==> src/rtl/mux_n_reg_if.sv <==
// Handshake bundle between N producers, the mux_n_reg selector and its single consumer.
// The slave modport is the selector's view; master is the producer/consumer side.
interface mux_n_reg_if #(
  parameter int WIDTH      = 16,
  parameter int NUM_INPUTS = 4,
  parameter int SEL_WIDTH  = 2
);
  logic [NUM_INPUTS*WIDTH-1:0] inputs;
  logic [NUM_INPUTS-1:0]       inValid;
  logic [NUM_INPUTS-1:0]       inReady;
  logic [SEL_WIDTH-1:0]        selection;
  logic                        mode;
  logic [WIDTH-1:0]            outData;
  logic                        outValid;
  logic                        outReady;
  logic [SEL_WIDTH-1:0]        outSource;

  modport slave (
    input  inputs, inValid, selection, mode, outReady,
    output inReady, outData, outValid, outSource
  );

  modport master (
    output inputs, inValid, selection, mode, outReady,
    input  inReady, outData, outValid, outSource
  );
endinterface

==> src/rtl/mux_n_reg.sv <==
// Parametrised N:1 registered selector with valid/ready handshake, explicit or round-robin grant.
// Optional MUX_N_REG_COUNT_EN adds a saturating 16-bit count of loads (o_transferCount).
module mux_n_reg #(
  parameter int WIDTH      = 16,
  parameter int NUM_INPUTS = 4,
  parameter int SEL_WIDTH  = 2
) (
  input  logic        i_clk,
  input  logic        i_rst,
  mux_n_reg_if.slave  io_bus
`ifdef MUX_N_REG_COUNT_EN
  ,
  output logic [15:0] o_transferCount
`endif
);

  logic [WIDTH-1:0]     r_outData;
  logic                 r_outValid;
  logic [SEL_WIDTH-1:0] r_outSource;
  logic [SEL_WIDTH-1:0] r_ptr;

  logic                 w_canLoad;
  logic                 w_grantValid;
  logic [SEL_WIDTH-1:0] w_grantIdx;
  logic                 w_load;
  logic [SEL_WIDTH-1:0] w_ptrNext;
  logic [WIDTH-1:0]     w_selData;

  assign w_canLoad = !r_outValid || io_bus.outReady;
  assign w_load    = w_canLoad && w_grantValid;

  // Round-robin: later passes override earlier ones, so the lowest valid index at or
  // above the pointer wins, falling back to the lowest valid index below it.
  always_comb begin
    w_grantValid = 1'b0;
    w_grantIdx   = '0;
    if (!io_bus.mode) begin
      for (int i = 0; i < NUM_INPUTS; i++) begin
        if (io_bus.selection == SEL_WIDTH'(i) && io_bus.inValid[i]) begin
          w_grantValid = 1'b1;
          w_grantIdx   = SEL_WIDTH'(i);
        end
      end
    end else begin
      for (int i = NUM_INPUTS - 1; i >= 0; i--) begin
        if (io_bus.inValid[i] && SEL_WIDTH'(i) < r_ptr) begin
          w_grantValid = 1'b1;
          w_grantIdx   = SEL_WIDTH'(i);
        end
      end
      for (int i = NUM_INPUTS - 1; i >= 0; i--) begin
        if (io_bus.inValid[i] && SEL_WIDTH'(i) >= r_ptr) begin
          w_grantValid = 1'b1;
          w_grantIdx   = SEL_WIDTH'(i);
        end
      end
    end
  end

  always_comb begin
    w_selData      = '0;
    io_bus.inReady = '0;
    for (int i = 0; i < NUM_INPUTS; i++) begin
      if (w_grantIdx == SEL_WIDTH'(i)) begin
        w_selData         = io_bus.inputs[i*WIDTH +: WIDTH];
        io_bus.inReady[i] = w_load;
      end
    end
  end

  assign w_ptrNext = (w_grantIdx == SEL_WIDTH'(NUM_INPUTS - 1)) ? '0
                                                                 : w_grantIdx + SEL_WIDTH'(1);

  always_ff @(posedge i_clk or posedge i_rst) begin
    if (i_rst) begin
      r_outData   <= '0;
      r_outValid  <= 1'b0;
      r_outSource <= '0;
      r_ptr       <= '0;
    end else if (w_load) begin
      r_outData   <= w_selData;
      r_outSource <= w_grantIdx;
      r_outValid  <= 1'b1;
      if (io_bus.mode) begin
        r_ptr <= w_ptrNext;
      end
    end else if (io_bus.outReady) begin
      r_outValid <= 1'b0;
    end
  end

  assign io_bus.outData   = r_outData;
  assign io_bus.outValid  = r_outValid;
  assign io_bus.outSource = r_outSource;

`ifdef MUX_N_REG_COUNT_EN
  logic [15:0] r_transferCount;

  always_ff @(posedge i_clk or posedge i_rst) begin
    if (i_rst) begin
      r_transferCount <= '0;
    end else if (w_load && r_transferCount != 16'hFFFF) begin
      r_transferCount <= r_transferCount + 16'd1;
    end
  end

  assign o_transferCount = r_transferCount;
`endif

endmodule
==> src/flat_wrapper.sv <==
// flat-port wrapper written by rule: the top's interface ports become plain ports
module mux_n_reg_flat 
#(
  parameter int WIDTH      = 16,
  parameter int NUM_INPUTS = 4,
  parameter int SEL_WIDTH  = 2
)
  (i_clk, i_rst, io_bus_inputs, io_bus_inValid, io_bus_selection, io_bus_mode, io_bus_outReady, io_bus_inReady, io_bus_outData, io_bus_outValid, io_bus_outSource);
  mux_n_reg_if #(.WIDTH(WIDTH), .NUM_INPUTS(NUM_INPUTS), .SEL_WIDTH(SEL_WIDTH)) io_bus_i ();
  input  logic i_clk;
  input  logic i_rst;
  input wire logic [$bits(io_bus_i.inputs)-1:0] io_bus_inputs;
  input wire logic [$bits(io_bus_i.inValid)-1:0] io_bus_inValid;
  input wire logic [$bits(io_bus_i.selection)-1:0] io_bus_selection;
  input wire logic [$bits(io_bus_i.mode)-1:0] io_bus_mode;
  input wire logic [$bits(io_bus_i.outReady)-1:0] io_bus_outReady;
  output wire logic [$bits(io_bus_i.inReady)-1:0] io_bus_inReady;
  output wire logic [$bits(io_bus_i.outData)-1:0] io_bus_outData;
  output wire logic [$bits(io_bus_i.outValid)-1:0] io_bus_outValid;
  output wire logic [$bits(io_bus_i.outSource)-1:0] io_bus_outSource;
  assign io_bus_i.inputs = io_bus_inputs;
  assign io_bus_i.inValid = io_bus_inValid;
  assign io_bus_i.selection = io_bus_selection;
  assign io_bus_i.mode = io_bus_mode;
  assign io_bus_i.outReady = io_bus_outReady;
  assign io_bus_inReady = io_bus_i.inReady;
  assign io_bus_outData = io_bus_i.outData;
  assign io_bus_outValid = io_bus_i.outValid;
  assign io_bus_outSource = io_bus_i.outSource;
  mux_n_reg #(.WIDTH(WIDTH), .NUM_INPUTS(NUM_INPUTS), .SEL_WIDTH(SEL_WIDTH)) u_core (.i_clk(i_clk), .i_rst(i_rst), .io_bus(io_bus_i));
endmodule
==> config.mk <==
export PLATFORM = asap7
export DESIGN_NAME = mux_n_reg_flat
export DESIGN_NICKNAME = d
export VERILOG_FILES = /design/src/rtl/mux_n_reg_if.sv /design/src/rtl/mux_n_reg.sv /design/src/flat_wrapper.sv
export SDC_FILE = /design/constraint.sdc
export NUM_CORES = 1
export LEC_CHECK = 0
export BUFFER_PORTS_ARGS = -buffer_cell BUFx2_ASAP7_75t_R
export CAP_MARGIN = 30
export CORE_UTILIZATION = 52
export CORNER = BC
export DETAILED_ROUTE_END_ITERATION = 10
export HOLD_SLACK_MARGIN = 12.0
export PLACE_DENSITY_LB_ADDON = 0.3
export SETUP_SLACK_MARGIN = 20.0
export SLEW_MARGIN = 0
export SYNTH_ARGS = -nofsm -noshare
export SYNTH_HDL_FRONTEND = slang
export SYNTH_SLANG_ARGS = --single-unit
==> constraint.sdc <==
# times in ps, capacitances in fF
create_clock -name i_clk -period 335 [get_ports i_clk]
set_input_delay 50.25 -clock i_clk [delete_from_list [all_inputs] [get_ports i_clk]]
set_output_delay 50.25 -clock i_clk [all_outputs]
set_load 0.5 [all_outputs]
======== After elaboration in Yosys (flattened, before gate mapping) ========
Index checks and enable logic that the tools add are counted.
word-level totals
  flip-flop bits (word level) ............. 21
  output and inout bits ................... 23
  logic and storage cells ................. 68
operators by class
  add/subtract/negate cells ............... 1
  magnitude comparators ................... 6
  equal/unequal tests ..................... 6
  mux-type cells .......................... 34
  reductions and logical operators ........ 17
operators with widths
  kind                 number
  $mux 16              4
  $mux 2               11
  $mux 1               19
  $logic_and 1x1->1    11
  $eq 2x2->1 const B   4
  $eq 2x1->1 const B   2
  $ge 1x2->1 const A   2
  $logic_not 2->1      2
  $lt 1x2->1 const A   2
  $add 2x1->2 const B  1
  $ge 2x2->1 const A   1
  $lt 2x2->1 const A   1
  $reduce_and 2->1     1
  $reduce_bool 2->1    1
  $logic_not 1->1      1
  $logic_or 1x1->1     1

======== Depth between registers and ports, before layout ========
Gate-level depths: netlist of run 1.
  depth after elaboration ................. 15
  gate-level depth with buffers ........... 9

======== Least setup slack after synthesis of run 1 ========
No wires, ideal clock.
  kind .................................... input port to output port
  start point ............................. in io_bus_inValid[3]
  end point ............................... out io_bus_inReady[0]
  arrival ................................. 182.8 ps
  required time ........................... 284.8 ps
  setup slack ............................. 101.9 ps
  stages .................................. 7
  buffers on the path ..................... 1
  cells stage by stage .................... BUFx6f > AND2x2 > AO21x2 > AO221x1 > AO21x2 > AND2x4 > AND3x1
on the way
  word-level cells in the longest chain between the ends .. 7
  elaborated cells between the ends (all ways) .. 16
  those cells by class .................... mux (13); reduce/logical (3)
RTL lines
  what                                                         line                              RTL
  start: declaration                                           flat_wrapper.sv:13                input wire logic [$bits(io_bus_i.inValid)-1:0] io_bus_inValid;
  $mux 2 / $mux 1 (equally long branches) (4 in a row)         mux_n_reg.sv:52                   if (io_bus.inValid[i] && SEL_WIDTH'(i) >= r_ptr) begin
  $mux 2 / $mux 1 (equally long branches)                      mux_n_reg.sv:37                   if (!io_bus.mode) begin
  $logic_not 2->1 / $logic_and 1x1->1 (equally long branches)  mux_n_reg.sv:64, mux_n_reg.sv:30
  $mux 1 *                                                     mux_n_reg.sv:64                   if (w_grantIdx == SEL_WIDTH'(i)) begin
  end: declaration                                             flat_wrapper.sv:17                output wire logic [$bits(io_bus_i.inReady)-1:0] io_bus_inReady;
Every way passes the cells marked *; elsewhere a longest branch is shown, timed or not.

======== Final worst setup path of run 1 ========
  start point ............................. reg u_core.r_ptr[1]
  end point ............................... out io_bus_inReady[3]
on the way
  word-level cells in the longest chain between the ends .. 12
  elaborated cells between the ends (all ways) .. 31
  those cells by class .................... order compare (6); eq/ne (1); mux (17); reduce/logical (7)
RTL lines
  what                                                    line                              RTL
  start: declaration                                      mux_n_reg.sv:20                   logic [SEL_WIDTH-1:0] r_ptr;
  start signal: assignment                                mux_n_reg.sv:85                   r_ptr <= w_ptrNext;
  $lt 2x2->1                                              mux_n_reg.sv:46                   if (io_bus.inValid[i] && SEL_WIDTH'(i) < r_ptr) begin
  $logic_and 1x1->1                                       mux_n_reg.sv:46
  $mux 2 / $mux 1 (equally long branches) (3 in a row)    mux_n_reg.sv:46
  $mux 2 / $mux 1 (equally long branches) (4 in a row)    mux_n_reg.sv:52
  $mux 2 / $mux 1 (equally long branches)                 mux_n_reg.sv:37
  $eq 2x2->1 / $logic_and 1x1->1 (equally long branches)  mux_n_reg.sv:64, mux_n_reg.sv:30
  $mux 1 *                                                mux_n_reg.sv:64
Marks and branches as above.

==> results.sh, run 1 <==
export IMPL_hold_depth=3
export IMPL_required_ps=285
export IMPL_fill_cells=256
export IMPL_grt_first_pass_wirelength_mm=1.043
export IMPL_r2r_setup_slack_ps=86
export IMPL_yosysTopAreaCell="DFFASRHQNx1"
export IMPL_rsz0062_at_grt="no"
export IMPL_clock_sinks=21
export IMPL_num_vias=2408
export IMPL_crit_top_cell="AND2x2"
export IMPL_synth_area_leaders="DFFASRHQNx1 (31%), AO222x2 (11%), AO221x1 (10%)"
export IMPL_dp_cells=330
export IMPL_fin_worst_skew_ps=2.261
export IMPL_synth_most_common_cell="INVx1"
export IMPL_yosys_area_share_simple=0.1503
export IMPL_post_route_cells_drive_above_1_share=0.5423
export IMPL_final_cell_count_no_fill=334
export IMPL_n_antenna_cell=0
export IMPL_whs_endpoint="u_core.io_bus.outValid"
export IMPL_gp_congestion=0.5015
export IMPL_hold_violations=0
export IMPL_initial_core_util=0.5447
export IMPL_synth_xor_area_share=0
export IMPL_io_pins=97
export IMPL_ys_flop_type="DFFASRHQNx1"
export IMPL_power_density_nw_per_um2=11260
export IMPL_ant_nets=0
export IMPL_io_buffers=96
export IMPL_critPathArrivalTime_ps=231
export IMPL_cts_made_buffers=3
export IMPL_timing_rr_start="u_core.r_ptr[1]"
export IMPL_synth_common_cells="INVx1 (29), DFFASRHQNx1 (21), AO221x1 (18)"
export IMPL_slew_violations=0
export IMPL_syn_area_sq_um=25.41
export IMPL_synth_top_area_share=0.3133
export IMPL_routed_wl_um=663
export IMPL_worstSkewPairLatency_ps=34
export IMPL_placementRows=25
export IMPL_fp_dieW_um=8.990
export IMPL_synth_compound_area_frac=0.4217
export IMPL_overflow=0
export IMPL_setup_tns_ps=0
export IMPL_synth_adder_area_share=0
export IMPL_grt_pass1_vias=2314
export IMPL_max_freq_mhz=3560
export IMPL_hp_start="io_bus_outReady"
export IMPL_relSlewSlack=0.5807
export IMPL_ys_types=33
export IMPL_worstPathCellList="INVx1 > AO21x1 > AOI211x1 > AND2x2 > AND3x1 > AND2x2 > BUFx2"
export IMPL_drtPass1Iterations=6
export IMPL_ys_seq_elements=21
export IMPL_setup_viol=0
export IMPL_track_usage=0.1020
export IMPL_ir_drop_v=0.002627
export IMPL_area_growth_pct=31.78
export IMPL_via_per_inst=7.210
export IMPL_dr_first_iter_drc_count=103
export IMPL_netlist_instances=178
export IMPL_crit_fanout=6
export IMPL_min_period_ps=280.9
export IMPL_worstRegToRegCells=6
export IMPL_timing_final_crit_share=0.8384
export IMPL_p_leak_nw=15.40
export IMPL_syn_area_per_cell_sq_um=0.1428
export IMPL_dp_hpwl_um=516.9
export IMPL_clockRootBuffer="BUFx2"
export IMPL_cts_resized_gates=0
export IMPL_cp_slowest_cell="DFFASRHQNx1"
export IMPL_wl_per_cell_um=1.985
export IMPL_post_route_drc_count=0
export IMPL_seq_area_frac_synth=0.3133
export IMPL_cts_tree="built"
export IMPL_ys_warn_count=1
export IMPL_regToRegEndpoint="u_core.io_bus.outData[9]"
export IMPL_cts_clk_slew_worst_paths_ps=25
export IMPL_place_area_sq_um=33.20
export IMPL_final_util=0.7178
export IMPL_layout_nets=359
export IMPL_cts_hold_buf=0
export IMPL_min_path_type="input pin to register"
export IMPL_grt_max_degree=22
export IMPL_cp_slowest_stage_delay_ps=61
export IMPL_drv_cap=0
export IMPL_post_route_cell_area_sq_um=33.49
export IMPL_postCtsSetupBuffers=0
export IMPL_die_h_um=8.990
export IMPL_critical_path_class="register to output port"
export IMPL_status="finished, final reports clean"
export IMPL_die_area_sq_um=80.82
export IMPL_core_sq_um=46.66
export IMPL_async_flop_share=1.000
export IMPL_cp_start_kind="register"
export IMPL_htree_levels=1
export IMPL_clockBufferDepth=2
export IMPL_synth_comb_area_leader="compound AO/OA/AOI/OAI gates"
export IMPL_worstMarginPinSlew_ps=134.2
export IMPL_crit_path_end_kind="output port"
registers in the layout, indices dropped and copies added, names as in the netlist:
signal,cells
u_core.r_ptr,2
u_core.io_bus.outSource,2
u_core.io_bus.outValid,1
u_core.io_bus.outData,16
per-stage QoR:
step | setup WS [ps] | hold WS (ps) | power, mW
6_report | 54.13 | 40.47 | 0.3772
5_1_grt | 45.90 | 41.18 | 0.3902
4_1_cts | 55.03 | 40.23 | 0.3772
3_5_place_dp | 62.38 | 48.55 | 0.3350
3_3_place_gp | 64.77 | 48.37 | 0.3328
2_1_floorplan | 101.9 | 46.69 | 0.2857
layout make-up:
| class | count | area (sq um) | share of cell area |
|---|---|---|---|
| well taps | 50 | 1.458 | 0.04353 |
| clock buffers | 4 | 0.2916 | 0.008707 |
| flip-flops and latches | 21 | 7.961 | 0.2377 |
| inverters | 30 | 1.327 | 0.03962 |
| multi-input cells | 112 | 14.54 | 0.4340 |
| tie cells | 21 | 0.9185 | 0.02743 |
| repair buffers | 96 | 6.998 | 0.2090 |
where the power goes:
part | internal (mW) | switching, mW
sequential | 0.122 | 0.0125
clock | 0.0160 | 0.0281
combinational | 0.109 | 0.0900
total | 0.247 | 0.131
how the worst max path moves through the flow:
stage,start,end,slack (ps),cells past startpoint
2_1_floorplan,io_bus_inValid[3],io_bus_inReady[0],102,7
3_3_place_gp,io_bus_inValid[3],io_bus_inReady[2],65,8
3_5_place_dp,io_bus_mode,io_bus_inReady[2],62,7
4_1_cts,u_core.r_ptr[1],io_bus_inReady[3],55,7
5_1_grt,u_core.r_ptr[1],io_bus_inReady[1],46,7
6_report,u_core.r_ptr[1],io_bus_inReady[3],54,7
layout by cell type, fill, tap and decap left out:
| master | n |
|---|---|
| BUFx2 | 100 |
| INVx1 | 29 |
| DFFASRHQNx1 | 21 |
| TIEHIx1 | 21 |
| AO221x1 | 18 |
| AO222x2 | 16 |
| OA22x2 | 16 |
| AND2x2 | 8 |
| AND3x1 | 8 |
| AO21x1 | 7 |
| AND4x1 | 5 |
| AOI21x1 | 4 |
| NAND2x1 | 4 |
| AND2x4 | 3 |
| OR3x1 | 3 |
| OR5x1 | 2 |
| AO21x2 | 2 |
| NOR2x1 | 2 |
| AOI211x1 | 2 |
| AO31x2 | 2 |
| OA21x2 | 2 |
| INVx2 | 1 |
| OR2x2 | 1 |
| OR4x1 | 1 |
| AND3x2 | 1 |
| NOR3x1 | 1 |
| AOI221x1 | 1 |
| OAI21x1 | 1 |
| OA31x2 | 1 |
| OA211x2 | 1 |
routing by layer:
layer  global-route usage  vias up  routed length (um)
M7                      0        -                   0
M6                      0        0                   0
M5                0.04890        0                  51
M4                0.02991       61                 103
M3                 0.2026      256                 313
M2                 0.2152     1200                 195
M1                      -      891                   -
kinds of logic after synthesis:
family	count (synthesis)
AOI/OAI and AO/OA	73
buffers and inverters	44
and+or+nand+nor	39
DFF	21
other	1
worst max-delay path, delay by kind of cell (launching register included):
family | cells | cell delay, ps
buf+inv | 2 | 34
compound gates | 2 | 40
simple gates | 3 | 59
flops | 1 | 61
Note: power is estimated with default switching activity, not from simulation.
==> inputs of run 2 (changes only) <==
--- a/config.mk
+++ b/config.mk
@@ -5,9 +5,10 @@
 export SDC_FILE = /design/constraint.sdc
 export NUM_CORES = 1
 export LEC_CHECK = 0
+export ABC_AREA = 1
 export BUFFER_PORTS_ARGS = -buffer_cell BUFx2_ASAP7_75t_R
 export CAP_MARGIN = 30
-export CORE_UTILIZATION = 52
+export CORE_UTILIZATION = 51
 export CORNER = BC
 export DETAILED_ROUTE_END_ITERATION = 10
 export HOLD_SLACK_MARGIN = 12.0
==> constraint.sdc (replaced) <==
# times in ps, capacitances in fF
create_clock -name i_clk -period 290 [get_ports i_clk]
set_input_delay 43.5 -clock i_clk [delete_from_list [all_inputs] [get_ports i_clk]]
set_output_delay 43.5 -clock i_clk [all_outputs]
set_load 0.5 [all_outputs]
==> results.sh, run 2 <==
export IMPL_m3_usage=0.1829
export IMPL_via_per_inst=5.614
export IMPL_p_leak_nw=20.56
export IMPL_grt_first_pass_wirelength_mm=1.174
export IMPL_die_h_um=10.01
export IMPL_crit_fanout=5
export IMPL_setup_viol=0
export IMPL_grt_max_degree=31
export IMPL_synth_top_area_share=0.2435
export IMPL_critical_path_class="register to output port"
export IMPL_cts_made_buffers=3
export IMPL_grt_pass1_vias=2708
export IMPL_die_area_sq_um=100.1
export IMPL_cpLargestDelayFamily="simple AND/OR/NAND/NOR gates"
export IMPL_async_flop_share=1.000
export IMPL_dp_hpwl_um=582
export IMPL_power_uw=558.3
export IMPL_worstMarginPinSlew_ps=137.9
export IMPL_final_common_cell="BUFx2"
export IMPL_p_seq_frac=0.293
export IMPL_fin_worst_skew_ps=4.026
export IMPL_setup_tns_ps=0
export IMPL_htree_levels=1
export IMPL_syn_area_sq_um=32.69
export IMPL_ys_types=22
export IMPL_max_freq_mhz=3822
export IMPL_required_ps=247
export IMPL_crit_top_cell="OAI21x1"
export IMPL_critPathBufInv=3
export IMPL_cp_slowest_cell="DFFASRHQNx1"
export IMPL_n_antenna_cell=0
export IMPL_routed_wl_um=704
export IMPL_crit_path_end_kind="output port"
export IMPL_area_growth_pct=31.63
export IMPL_pre_cts_ws_ps=36.26
export IMPL_p_comb_frac=0.573
export IMPL_cp_slowest_stage_delay_ps=47
export IMPL_track_usage=0.09135
export IMPL_synth_area_leaders="DFFASRHQNx1 (24%), NOR3x1 (20%), AOI21x1 (13%)"
export IMPL_cts_hold_buf=0
export IMPL_clockRootBuffer="BUFx2"
export IMPL_clockBufferDepth=2
export IMPL_largest_register_ffs=16
export IMPL_final_cell_mix="BUFx2 (99), INVx1 (80), NOR3x1 (40)"
export IMPL_netlist_instances=284
export IMPL_post_route_cells_drive_above_1_share=0.3719
export IMPL_post_route_cell_area_sq_um=43.03
export IMPL_relSlewSlack=0.5691
export IMPL_ys_seq_elements=21
export IMPL_cts_clk_slew_worst_paths_ps=31
export IMPL_fin_ws_ps=28.36
export IMPL_ys_warn_count=1
export IMPL_hold_violations=0
export IMPL_placementRows=29
export IMPL_io_buffers=96
export IMPL_m4_usage=0.02506
export IMPL_power_density_nw_per_um2=12980
export IMPL_ir_drop_v=0.003086
export IMPL_place_area_sq_um=41.80
export IMPL_min_path_type="input pin to register"
export IMPL_drtPass1Iterations=3
export IMPL_synth_most_common_cell="INVx1"
export IMPL_syn_area_per_cell_sq_um=0.1151
export IMPL_cp_start_kind="register"
export IMPL_slew_violations=0
export IMPL_p_clk_frac=0.134
export IMPL_critPathArrivalTime_ps=218
export IMPL_p_sw_uw=233.0
export IMPL_num_vias=2605
export IMPL_min_period_ps=261.6
export IMPL_drv_cap=0
export IMPL_initial_core_util=0.5259
export IMPL_yosysTopAreaCell="DFFASRHQNx1"
export IMPL_fp_dieW_um=10.01
export IMPL_wl_per_cell_um=1.517
export IMPL_dr_first_iter_drc_count=19
export IMPL_cts_tree="built"
export IMPL_seq_area_frac_synth=0.2435
export IMPL_synth_common_cells="INVx1 (80), NOR3x1 (40), AOI21x1 (36)"
export IMPL_top_usage_layer="M2"
export IMPL_clock_sinks=21
export IMPL_gp_congestion=0.5187
export IMPL_post_route_drc_count=0
export IMPL_io_pins=97
export IMPL_status="finished, final reports clean"
export IMPL_worstPathCellList="BUFx6f > BUFx3 > NOR3x1 > OAI21x1 > AOI21x1 > OAI21x1 > NOR2x1 > AND2x2 > BUFx2"
export IMPL_layout_nets=481
export IMPL_core_sq_um=62.15
export IMPL_ys_flop_type="DFFASRHQNx1"
export IMPL_p_sw_frac=0.4174
export IMPL_rsz0062_at_grt="yes"
export IMPL_final_cell_count_no_fill=464
export IMPL_internal_power_uw=325.2
export IMPL_ant_nets=0
export IMPL_overflow=0
export IMPL_worstSkewPairLatency_ps=37
export IMPL_m2_usage=0.1922
export IMPL_r2r_setup_slack_ps=44
export IMPL_timing_final_crit_share=0.9022
export IMPL_dp_cells=454
## run 2: changes by cell type in the layout (fill, tap and decap cells not counted), sizes merged, moves of 18 or more
cell and change:
NOR2 +36, AOI21 +32, NOR3 +39, INV +52
AO221 -18
## run 2: layer usage
| metal | part of all wire | up-vias | routed length [um] |
|---|---|---|---|
| M1 | - | 1076 | - |
| M2 | 0.36 | 1327 | 250 |
| M3 | 0.47 | 147 | 334 |
| M4 | 0.088 | 55 | 62 |
| M5 | 0.080 | 0 | 56 |
| M6 | 0 | 0 | 0 |
| M7 | 0 | - | 0 |
## run 2: cell families after synthesis
kind of cell	Yosys count	share of synthesized area
other cells	1	0.001338
compound gates	52	0.1829
simple gates	114	0.4193
flops	21	0.2435
buf+inv	96	0.1530
## run 2: path summary, 6_finish.rpt
kind,start,endpoint,cells after the start
max,u_core.r_ptr[1],io_bus_inReady[3],9
min,io_bus_inputs[19],u_core.io_bus.outData[3],3
max reg2reg,u_core.r_ptr[1],u_core.io_bus.outData[6],10
min reg2reg,u_core.io_bus.outData[15],u_core.io_bus.outData[15],2
max in group asynchronous,i_rst,u_core.io_bus.outData[14],2
min in group asynchronous,i_rst,u_core.io_bus.outData[13],2
## run 2: power by group through the flow
stage | sequential (mW) | combinational [mW] | clock [mW]
after global placement | 0.169 | 0.301 | 0
after global routing | 0.166 | 0.336 | 0.0785
after floorplan | 0.164 | 0.233 | 0
after CTS | 0.163 | 0.318 | 0.0745
final | 0.164 | 0.320 | 0.0750
after detailed placement | 0.170 | 0.303 | 0
## run 2: area by class of cell
cell class              count  area (sq um)
multi-input cells         166         19.81
fillers                   361         19.13
repair buffers            112         8.573
flip-flops and latches     21         7.961
inverters                  82         3.616
well taps                  58         1.691
tie cells                  21        0.9185
clock buffers               4        0.4520
## run 2: repair_timing
| action | 4_1_cts | 5_1_grt |
|---|---|---|
| gates resized for setup | 3 | 1 |
| pin swaps | 1 | 1 |
| endpoints found under the setup margin | 3 | 2 |
| setup buffers | 4 | 2 |
## run 2: stage by stage
stage	utilization	hold WS, ps
2_1_floorplan	-	44.05
3_3_place_gp	0.6725	46.34
3_5_place_dp	0.6725	47.07
4_1_cts	0.6873	18.78
5_1_grt	0.6922	16.32
6_report	0.6922	17.58
## run 2: worst reg2reg max path: cells and delay by family, from the launching register on
kind / cells / stage delay, ps
flip-flops: 1 / 47
AO/OA/AOI/OAI: 5 / 60
buffers and inverters: 3 / 81
AND/OR/NAND/NOR: 2 / 43
==> inputs of run 3 (changes only) <==
--- a/config.mk
+++ b/config.mk
@@ -8,9 +8,10 @@
 export ABC_AREA = 1
 export BUFFER_PORTS_ARGS = -buffer_cell BUFx2_ASAP7_75t_R
 export CAP_MARGIN = 30
-export CORE_UTILIZATION = 51
+export CORE_UTILIZATION = 50
 export CORNER = BC
 export DETAILED_ROUTE_END_ITERATION = 10
+export GPL_TIMING_DRIVEN = 0
 export HOLD_SLACK_MARGIN = 12.0
 export PLACE_DENSITY_LB_ADDON = 0.3
 export SETUP_SLACK_MARGIN = 20.0
==> results.sh, run 3 (synthesis gave the netlist of run 2 again) <==
export IMPL_status="finished, final reports clean"
export IMPL_final_common_cell="BUFx2"
export IMPL_post_route_cells_drive_above_1_share=0.4014
export IMPL_cp_slowest_stage_delay_ps=47
export IMPL_ir_drop_v=0.002836
export IMPL_rsz0062_at_grt="yes"
export IMPL_dr_max_layer_used="M5"
export IMPL_htree_levels=1
export IMPL_io_pins=97
export IMPL_post_route_drc_count=0
export IMPL_overflow=0
export IMPL_num_vias=2737
export IMPL_cp_slowest_cell="DFFASRHQNx1"
export IMPL_dr_first_iter_drc_count=30
export IMPL_critPathArrivalTime_ps=219
export IMPL_clock_sinks=21
export IMPL_critPathLaunch="u_core.r_ptr[1]"
export IMPL_hold_violations=0
export IMPL_required_ps=247
export IMPL_cts_clk_slew_worst_paths_ps=26
export IMPL_cts_tree="built"
export IMPL_min_path_type="input pin to register"
export IMPL_setup_viol=0
export IMPL_cp_start_kind="register"
export IMPL_core_sq_um=63.00
export IMPL_fp_dieW_um=10.09
export IMPL_drv_cap=0
export IMPL_clockBufferDepth=2
export IMPL_fin_worst_skew_ps=2.745
export IMPL_worstPathCellList="BUFx6f > BUFx3 > NOR2x1 > AOI21x1 > OAI21x1 > AOI21x1 > OAI21x1 > BUFx12 > NOR2x1 > BUFx2"
export IMPL_p_leak_nw=21.85
export IMPL_wl_per_cell_um=1.559
export IMPL_cts_made_buffers=3
export IMPL_ant_nets=0
export IMPL_whs_ps=20.63
export IMPL_wl_m3_um=362
export IMPL_crit_fanout=7
export IMPL_die_area_sq_um=101.7
export IMPL_timing_final_crit_share=0.9050
export IMPL_critical_path_class="register to output port"
export IMPL_io_buffers=94
export IMPL_min_period_ps=262.5
export IMPL_relSlewSlack=0.5843
export IMPL_timing_rr_start="u_core.r_ptr[1]"
export IMPL_via_per_inst=5.714
export IMPL_track_usage=0.09373
export IMPL_dp_hpwl_um=604.7
export IMPL_place_area_sq_um=42.11
export IMPL_max_freq_mhz=3810
export IMPL_m2Wirelength_um=253
export IMPL_power_density_nw_per_um2=12660
export IMPL_clockRootBuffer="BUFx2"
export IMPL_worstSkewPairLatency_ps=35
export IMPL_final_cell_mix="BUFx2 (105), INVx1 (79), NOR3x1 (40)"
export IMPL_largest_register_ffs=16
export IMPL_grt_first_pass_wirelength_mm=1.215
export IMPL_grt_pass1_vias=2769
export IMPL_placementRows=29
export IMPL_hp_start="io_bus_inputs[36]"
export IMPL_layout_nets=496
export IMPL_gp_congestion=0.5418
export IMPL_die_h_um=10.09
export IMPL_setup_tns_ps=0
export IMPL_initial_core_util=0.5189
export IMPL_cpLargestDelayFamily="buffers and inverters"
export IMPL_drtPass1Iterations=3
export IMPL_crit_path_end_kind="output port"
export IMPL_critPathBufInv=4
export IMPL_routed_wl_um=747
export IMPL_grt_max_degree=22
export IMPL_slew_violations=0
export IMPL_post_route_cell_area_sq_um=44.44
export IMPL_wl_m4_um=76
export IMPL_area_growth_pct=35.95
export IMPL_n_antenna_cell=0
export IMPL_worstMarginPinSlew_ps=133.0
==> run 3: layer usage <==
layer / vias up / track usage
M3: 180 / 0.1942
M4: 56 / 0.02717
M6: 0 / 0
M7: - / 0
M5: 0 / 0.04057
M1: 1106 / -
M2: 1395 / 0.1948
==> run 3: area by class of cell <==
class / instances / area [sq um]
inverters: 82 / 3.630
well taps: 58 / 1.691
clock buffers: 4 / 0.2916
fillers: 388 / 18.56
flip-flops and latches: 21 / 7.961
tie cells: 21 / 0.9185
repair buffers: 113 / 8.515
multi-input cells: 166 / 19.93
plain buffers: 14 / 1.502
==> run 3: path summary, 6_finish.rpt <==
check | endpoint | slack [ps] | cells after the start
min | u_core.io_bus.outData[4] | 21 | 3
max in group asynchronous | u_core.r_ptr[1] | 231 | 2
max | io_bus_inReady[0] | 28 | 10
min in group asynchronous | u_core.io_bus.outData[13] | 35 | 2
min reg2reg | u_core.io_bus.outData[11] | 49 | 2
max reg2reg | u_core.io_bus.outData[6] | 38 | 13
==> run 3: stage by stage <==
step	instances	total power [mW]	utilization	setup WS, ps
global route	479	0.5839	0.7054	18.72
CTS	465	0.5411	0.6843	22.37
global placement	456	0.4771	0.6684	7.449
detailed placement	456	0.4808	0.6684	6.964
finish	479	0.5625	0.7054	27.55
floorplan	304	0.3973	-	48.06
==> run 3: timing repair <==
action,CTS,global route
pin swaps,3,2
endpoints found under the hold margin,0,0
setup buffers,5,14
resized for setup,9,2
hold buffers,0,0
endpoints found under the setup margin,4,4
==> run 3: worst reg2reg max path: cells and delay by family (launching register included) <==
family / cells / stage delay (ps)
AO/OA/AOI/OAI: 2 / 24
AND/OR/NAND/NOR: 6 / 72
buffers and inverters: 5 / 97
flip-flops: 1 / 47
==> run 3: power by group <==
part           total (mW)  switching (mW)  internal [mW]
registers           0.164          0.0194          0.145
logic               0.346           0.186          0.161
clock network      0.0522          0.0336         0.0185
